[config.mk]
export PLATFORM = ihp-sg13g2
export DESIGN_NAME = hamm_encoder_stream_flat
export DESIGN_NICKNAME = d
export VERILOG_FILES = /design/src/rtl/hamm_encoder_stream_if.sv /design/src/rtl/hamm_encoder_stream.sv /design/src/flat_wrapper.sv
export SDC_FILE = /design/constraint.sdc
export NUM_CORES = 1
export LEC_CHECK = 0
export BUFFER_PORTS_ARGS = -buffer_cell sg13g2_buf_2
export CAP_MARGIN = 5
export CORE_MARGIN = 22
export CORE_UTILIZATION = 49
export DETAILED_ROUTE_END_ITERATION = 7
export PLACE_DENSITY = 0.69
export SLEW_MARGIN = 20
export SYNTH_ARGS = -nofsm -noshare
export SYNTH_HDL_FRONTEND = slang
export SYNTH_SLANG_ARGS = --single-unit
[constraint.sdc]
create_clock -name clk -period 1.6 [get_ports clk]
set_clock_uncertainty 0.15 [all_clocks]
set_input_delay 0.16 -clock clk [delete_from_list [all_inputs] [get_ports clk]]
set_output_delay 0.16 -clock clk [all_outputs]
set_load 0.05 [all_outputs]
[src/rtl/hamm_encoder_stream_if.sv]
// Stream, error-injection and status signals of the Hamming (8,4) encoder.
// Master = upstream/downstream test side, slave = encoder.
interface hamm_encoder_stream_if #(
  parameter int CNT_W = 16
);
  logic [3:0]       in_data;
  logic             in_valid;
  logic             in_ready;
  logic [7:0]       out_code;
  logic             out_valid;
  logic             out_ready;
  logic             inj_req;
  logic [2:0]       inj_pos;
  logic             inj_armed;
  logic [CNT_W-1:0] code_cnt;

  modport master (
    output in_data, in_valid, out_ready, inj_req, inj_pos,
    input  in_ready, out_code, out_valid, inj_armed, code_cnt
  );

  modport slave (
    input  in_data, in_valid, out_ready, inj_req, inj_pos,
    output in_ready, out_code, out_valid, inj_armed, code_cnt
  );
endinterface

[src/rtl/hamm_encoder_stream.sv]
// Streaming extended Hamming (8,4) encoder with an output FIFO, a one-shot
// single-bit error injector and a wrapping count of codewords written.
// Codeword layout: c[7:4]=d, c[3]=d3^d2^d1, c[2]=d3^d2^d0, c[1]=d3^d1^d0,
// c[0]=even parity over c[7:1].
module hamm_encoder_stream #(
  parameter int DEPTH = 4,
  parameter int CNT_W = 16
) (
  input  logic                  clk,
  input  logic                  reset,
  hamm_encoder_stream_if.slave  bus
);
  localparam int AW = $clog2(DEPTH);

  // Pointers carry an extra wrap bit so full and empty can be told apart.
  logic [AW:0]            wr_ptr_q, wr_ptr_d, rd_ptr_q, rd_ptr_d;
  logic [DEPTH-1:0][7:0]  mem_q, mem_d;
  logic                   in_ready_q, in_ready_d;
  logic                   inj_armed_q, inj_armed_d;
  logic [2:0]             inj_pos_q, inj_pos_d;
  logic [CNT_W-1:0]       cnt_q, cnt_d;

  logic       empty, push, pop, full_n;
  logic [7:0] code_w;

  function automatic logic [7:0] encode(input logic [3:0] d);
    logic [7:0] c;
    c[7:4] = d;
    c[3]   = d[3] ^ d[2] ^ d[1];
    c[2]   = d[3] ^ d[2] ^ d[0];
    c[1]   = d[3] ^ d[1] ^ d[0];
    c[0]   = ^c[7:1];
    return c;
  endfunction

  assign empty = (wr_ptr_q == rd_ptr_q);

  // Next-state: FIFO push/pop, injection arm/apply, counter, registered ready.
  always_comb begin
    mem_d       = mem_q;
    wr_ptr_d    = wr_ptr_q;
    rd_ptr_d    = rd_ptr_q;
    inj_armed_d = inj_armed_q;
    inj_pos_d   = inj_pos_q;
    cnt_d       = cnt_q;

    // in_ready_q is exactly !full, so a push never overruns the FIFO.
    push   = bus.in_valid && in_ready_q;
    pop    = !empty && bus.out_ready;
    code_w = encode(bus.in_data) ^ (inj_armed_q ? (8'd1 << inj_pos_q) : 8'd0);

    if (push) begin
      mem_d[wr_ptr_q[AW-1:0]] = code_w;
      wr_ptr_d    = wr_ptr_q + (AW+1)'(1);
      cnt_d       = cnt_q + CNT_W'(1);
      inj_armed_d = 1'b0;
    end
    if (pop)
      rd_ptr_d = rd_ptr_q + (AW+1)'(1);

    // A request in the same cycle as an accept arms for the next accept.
    if (bus.inj_req) begin
      inj_armed_d = 1'b1;
      inj_pos_d   = bus.inj_pos;
    end

    full_n     = (wr_ptr_d[AW] != rd_ptr_d[AW]) &&
                 (wr_ptr_d[AW-1:0] == rd_ptr_d[AW-1:0]);
    in_ready_d = !full_n;
  end

  // State registers; reset empties the FIFO and drops any pending injection.
  always_ff @(posedge clk or negedge reset) begin
    if (!reset) begin
      mem_q       <= '0;
      wr_ptr_q    <= '0;
      rd_ptr_q    <= '0;
      in_ready_q  <= 1'b0;
      inj_armed_q <= 1'b0;
      inj_pos_q   <= '0;
      cnt_q       <= '0;
    end else begin
      mem_q       <= mem_d;
      wr_ptr_q    <= wr_ptr_d;
      rd_ptr_q    <= rd_ptr_d;
      in_ready_q  <= in_ready_d;
      inj_armed_q <= inj_armed_d;
      inj_pos_q   <= inj_pos_d;
      cnt_q       <= cnt_d;
    end
  end

  // Head word comes straight from FIFO storage, never from in_data.
  assign bus.out_code  = mem_q[rd_ptr_q[AW-1:0]];
  assign bus.out_valid = !empty;
  assign bus.in_ready  = in_ready_q;
  assign bus.inj_armed = inj_armed_q;
  assign bus.code_cnt  = cnt_q;
endmodule

[src/flat_wrapper.sv]
// flat-port wrapper written by rule: the top's interface ports become plain ports
module hamm_encoder_stream_flat 
#(
  parameter int DEPTH = 4,
  parameter int CNT_W = 16
)
  (clk, reset, bus_in_data, bus_in_valid, bus_out_ready, bus_inj_req, bus_inj_pos, bus_in_ready, bus_out_code, bus_out_valid, bus_inj_armed, bus_code_cnt);
  hamm_encoder_stream_if #(.CNT_W(CNT_W)) bus_i ();
  input  logic clk;
  input  logic reset;
  input wire logic [$bits(bus_i.in_data)-1:0] bus_in_data;
  input wire logic [$bits(bus_i.in_valid)-1:0] bus_in_valid;
  input wire logic [$bits(bus_i.out_ready)-1:0] bus_out_ready;
  input wire logic [$bits(bus_i.inj_req)-1:0] bus_inj_req;
  input wire logic [$bits(bus_i.inj_pos)-1:0] bus_inj_pos;
  output wire logic [$bits(bus_i.in_ready)-1:0] bus_in_ready;
  output wire logic [$bits(bus_i.out_code)-1:0] bus_out_code;
  output wire logic [$bits(bus_i.out_valid)-1:0] bus_out_valid;
  output wire logic [$bits(bus_i.inj_armed)-1:0] bus_inj_armed;
  output wire logic [$bits(bus_i.code_cnt)-1:0] bus_code_cnt;
  assign bus_i.in_data = bus_in_data;
  assign bus_i.in_valid = bus_in_valid;
  assign bus_i.out_ready = bus_out_ready;
  assign bus_i.inj_req = bus_inj_req;
  assign bus_i.inj_pos = bus_inj_pos;
  assign bus_in_ready = bus_i.in_ready;
  assign bus_out_code = bus_i.out_code;
  assign bus_out_valid = bus_i.out_valid;
  assign bus_inj_armed = bus_i.inj_armed;
  assign bus_code_cnt = bus_i.code_cnt;
  hamm_encoder_stream #(.DEPTH(DEPTH), .CNT_W(CNT_W)) u_core (.clk(clk), .reset(reset), .bus(bus_i));
endmodule
==> results.toml <==
[synthesis]
synth_cell_types = 25
synth_area_leaders = "dfrbpq_1 (58%), xnor2_1 (9.9%), mux4_1 (6.1%)"
synth_top_area_share_pct = 57.9
synth_warnings = 1
yosys.area.top_type = "dfrbpq_1"
netlist_area_um2 = 4990
synth-seq-cells = 59
avgSynthCellArea_um2 = 20.5
synth_fp_nets = 256
seq_area_frac_synth_pct = 57.9
synthCells = 244

[floorplanning]
rows = 26
die_w_um = 145
fp.dieH_um = 145
taps = 0
initial_utilization_pct = 50.4
die_area_um2 = 21000
fp.coreArea_um2 = 9910
ios = 39

[pwr]
combPwrFrac_pct = 30.8
switching_share_pct = 29.3
finalPower_uw = 6090
clkPwrFrac_pct = 19.4
ir_drop_uv = 7190
internal-power_uw = 4300
leakagePower_uw = 0.281
p_sw_uw = 1780
powerDensity_nw_per_um2 = 999
seqPwrFrac_pct = 49.8

[finish]
syn2layout_area_growth_pct = 22.1
final_common_cell = "dfrbpq_1"
fin_nets = 340
final_cell_mix = "dfrbpq_1 (59), buf_2 (38), xnor2_1 (34), nor2_1 (31), a21oi_1 (25)"
drive_above_1_share_pct = 18.4
n_fill_cell = 496
diodes = 0

[run_status]
outcome = "complete, but fails checks"
violations = "fanout limit"

[global_routing]
grt.overflow.total = 0
antenna_found_initial = 0
grt_pass1_wl_um = 13400
track_usage_pct = 5.73
grt_max_degree = 17
grt_pass1_vias = 2121

[detailed_routing]
drt_iter0_drc = 89
first_pass_iters = 4
wl_metal3_um = 3660
viasPerCell = 5.90
wl_um = 8100
num_vias = 1954
ant_nets = 0
wl_per_cell_um = 24.5
drt-metal2-wl_um = 4410
drc = 0
wl_metal4_um = 37

[sta]
finalSetupViolCount = 0
slew_violations = 0
fin_crit_ns = 1.50
setup_tns_ns = 0
relSlewSlack_pct = 88.9
rsz0062_at_grt = "false"
timing.final.crit_share_pct = 93.7
max_freq_mhz = 667
tightest_slew_ns = 0.278
whs_ns = 0.0379
finalHoldViolCount = 0
drv_fanout = 1

[clocking]
clock-sinks = 59
cts_inserted_buffers = 17
cts-root-buf = "buf_4"
clock_latency_ns = 0.33
tritoncts = "built"
clkTransAtPathRegs_ns = 0.03
htreeDepth = 4
clock_path_buffers = 2

[flow_run]
maxCapViolations = 0

[placement]
dp_hpwl_um = 6120
gp_congestion = 0.526
io_buffer_count = 38

[setup_path]
worst_ep_arrival_time_ns = 1.19
r2r_setup_slack_ns = 0.18
endpoint_kind = "output port"
start_kind = "register"
crit_type = "reg2out"
required_ns = 1.29
cp_max_fo = 8

[hold_path]
hp-class = "in2reg"
cells in the mapped netlist:
library cell and count:
dfrbpq_1 59, xnor2_1 34, nor2_1 31, a21oi_1 25, nand2_1 20, nand4_1 10
o21ai_1 10, mux4_1 8, buf_1 7, xor2_1 7, nand3_1 5, buf_2 4
nor3_1 4, inv_1 3, nand2b_1 3, and2_1 2, mux2_1 2, nand3b_1 2
nor3_2 2, a21o_1 1, and3_1 1, and4_1 1, and4_2 1, nor2_2 1
or3_1 1
power groups by stage:
stage / logic, uW / clock network (uW) / registers [uW]
final: 1880 / 1180 / 3030
after global routing: 2040 / 1260 / 3080
after CTS: 1880 / 1200 / 3030
after detailed placement: 1840 / 0 / 3050
after global placement: 1820 / 0 / 3040
after floorplan: 1300 / 0 / 3070
metal layers:
layer,vias up,GRT usage (%),part of all wire [%]
Metal5,-,0,0.037
Metal4,2,0,0.46
Metal3,13,9.34,45
Metal2,867,14.2,54
Metal1,1072,-,-
worst max-delay path, cell delays in order, from the launching register on:
cell and delay (ns):
dfrbpq_1 0.30, buf_8 0.17, mux4_1 0.24, buf_2 0.14
through the flow:
| stage | setup slack [ns] | instance area [um^2] | std cells | util, % |
|---|---|---|---|---|
| 6_report | 0.101 | 6090 | 331 | 61.5 |
| 5_1_grt | 0.00588 | 6090 | 331 | 61.5 |
| 4_1_cts | 0.0267 | 6050 | 329 | 61.1 |
| 3_5_place_dp | 0.181 | 5420 | 294 | 54.7 |
| 3_3_place_gp | 0.205 | 5420 | 294 | 54.7 |
| 2_1_floorplan | 0.0798 | 4990 | 244 | - |
sequential cells by signal, summed over array words and instances, names as in the netlist:
signal	count
u_core.bus.in_ready	1
u_core.bus.code_cnt	16
u_core.bus.inj_armed	1
u_core.mem_q	32
u_core.wr_ptr_q	3
u_core.inj_pos_q	3
u_core.rd_ptr_q	3
path summary, 6_finish.rpt:
kind | start | end | cells past startpoint
worst max-delay path | u_core.rd_ptr_q[0] | bus_out_code[7] | 3
worst min-delay path | bus_in_data[3] | u_core.mem_q[7] | 3
worst max register to register | u_core.bus.in_ready | u_core.bus.code_cnt[12] | 5
worst min register to register | u_core.mem_q[27] | u_core.mem_q[27] | 2
max in group asynchronous | reset | u_core.bus.code_cnt[2] | 4
min in group asynchronous | reset | u_core.mem_q[15] | 2
cell type report:
type | instances | area [um^2] | share of cell area [%]
Multi-Input combinational cell | 171 | 2000 | 32.8
Timing Repair Buffer | 76 | 771 | 12.7
Inverter | 3 | 16.3 | 0.268
Clock inverter | 5 | 27.2 | 0.447
Clock buffer | 17 | 392 | 6.43
Sequential cell | 59 | 2890 | 47.4
cell families (layout without fill, tap and decap cells):
kind of cell | after synthesis | after routing | share of synthesized area (%)
mux | 10 | 10 | 6.83
compound gates | 36 | 36 | 6.62
simple gates | 84 | 84 | 14.6
xor+xnor | 41 | 41 | 11.9
flops | 59 | 59 | 57.9
buf+inv | 14 | 101 | 2.07
what timing repair did:
item,CTS,global route
setup buffers,0,1
resized for setup,0,1
setup endpoints to repair,0,9
hold buffers,13,1
endpoints found under the hold margin,15,3
(Power assumes the default switching activity.)
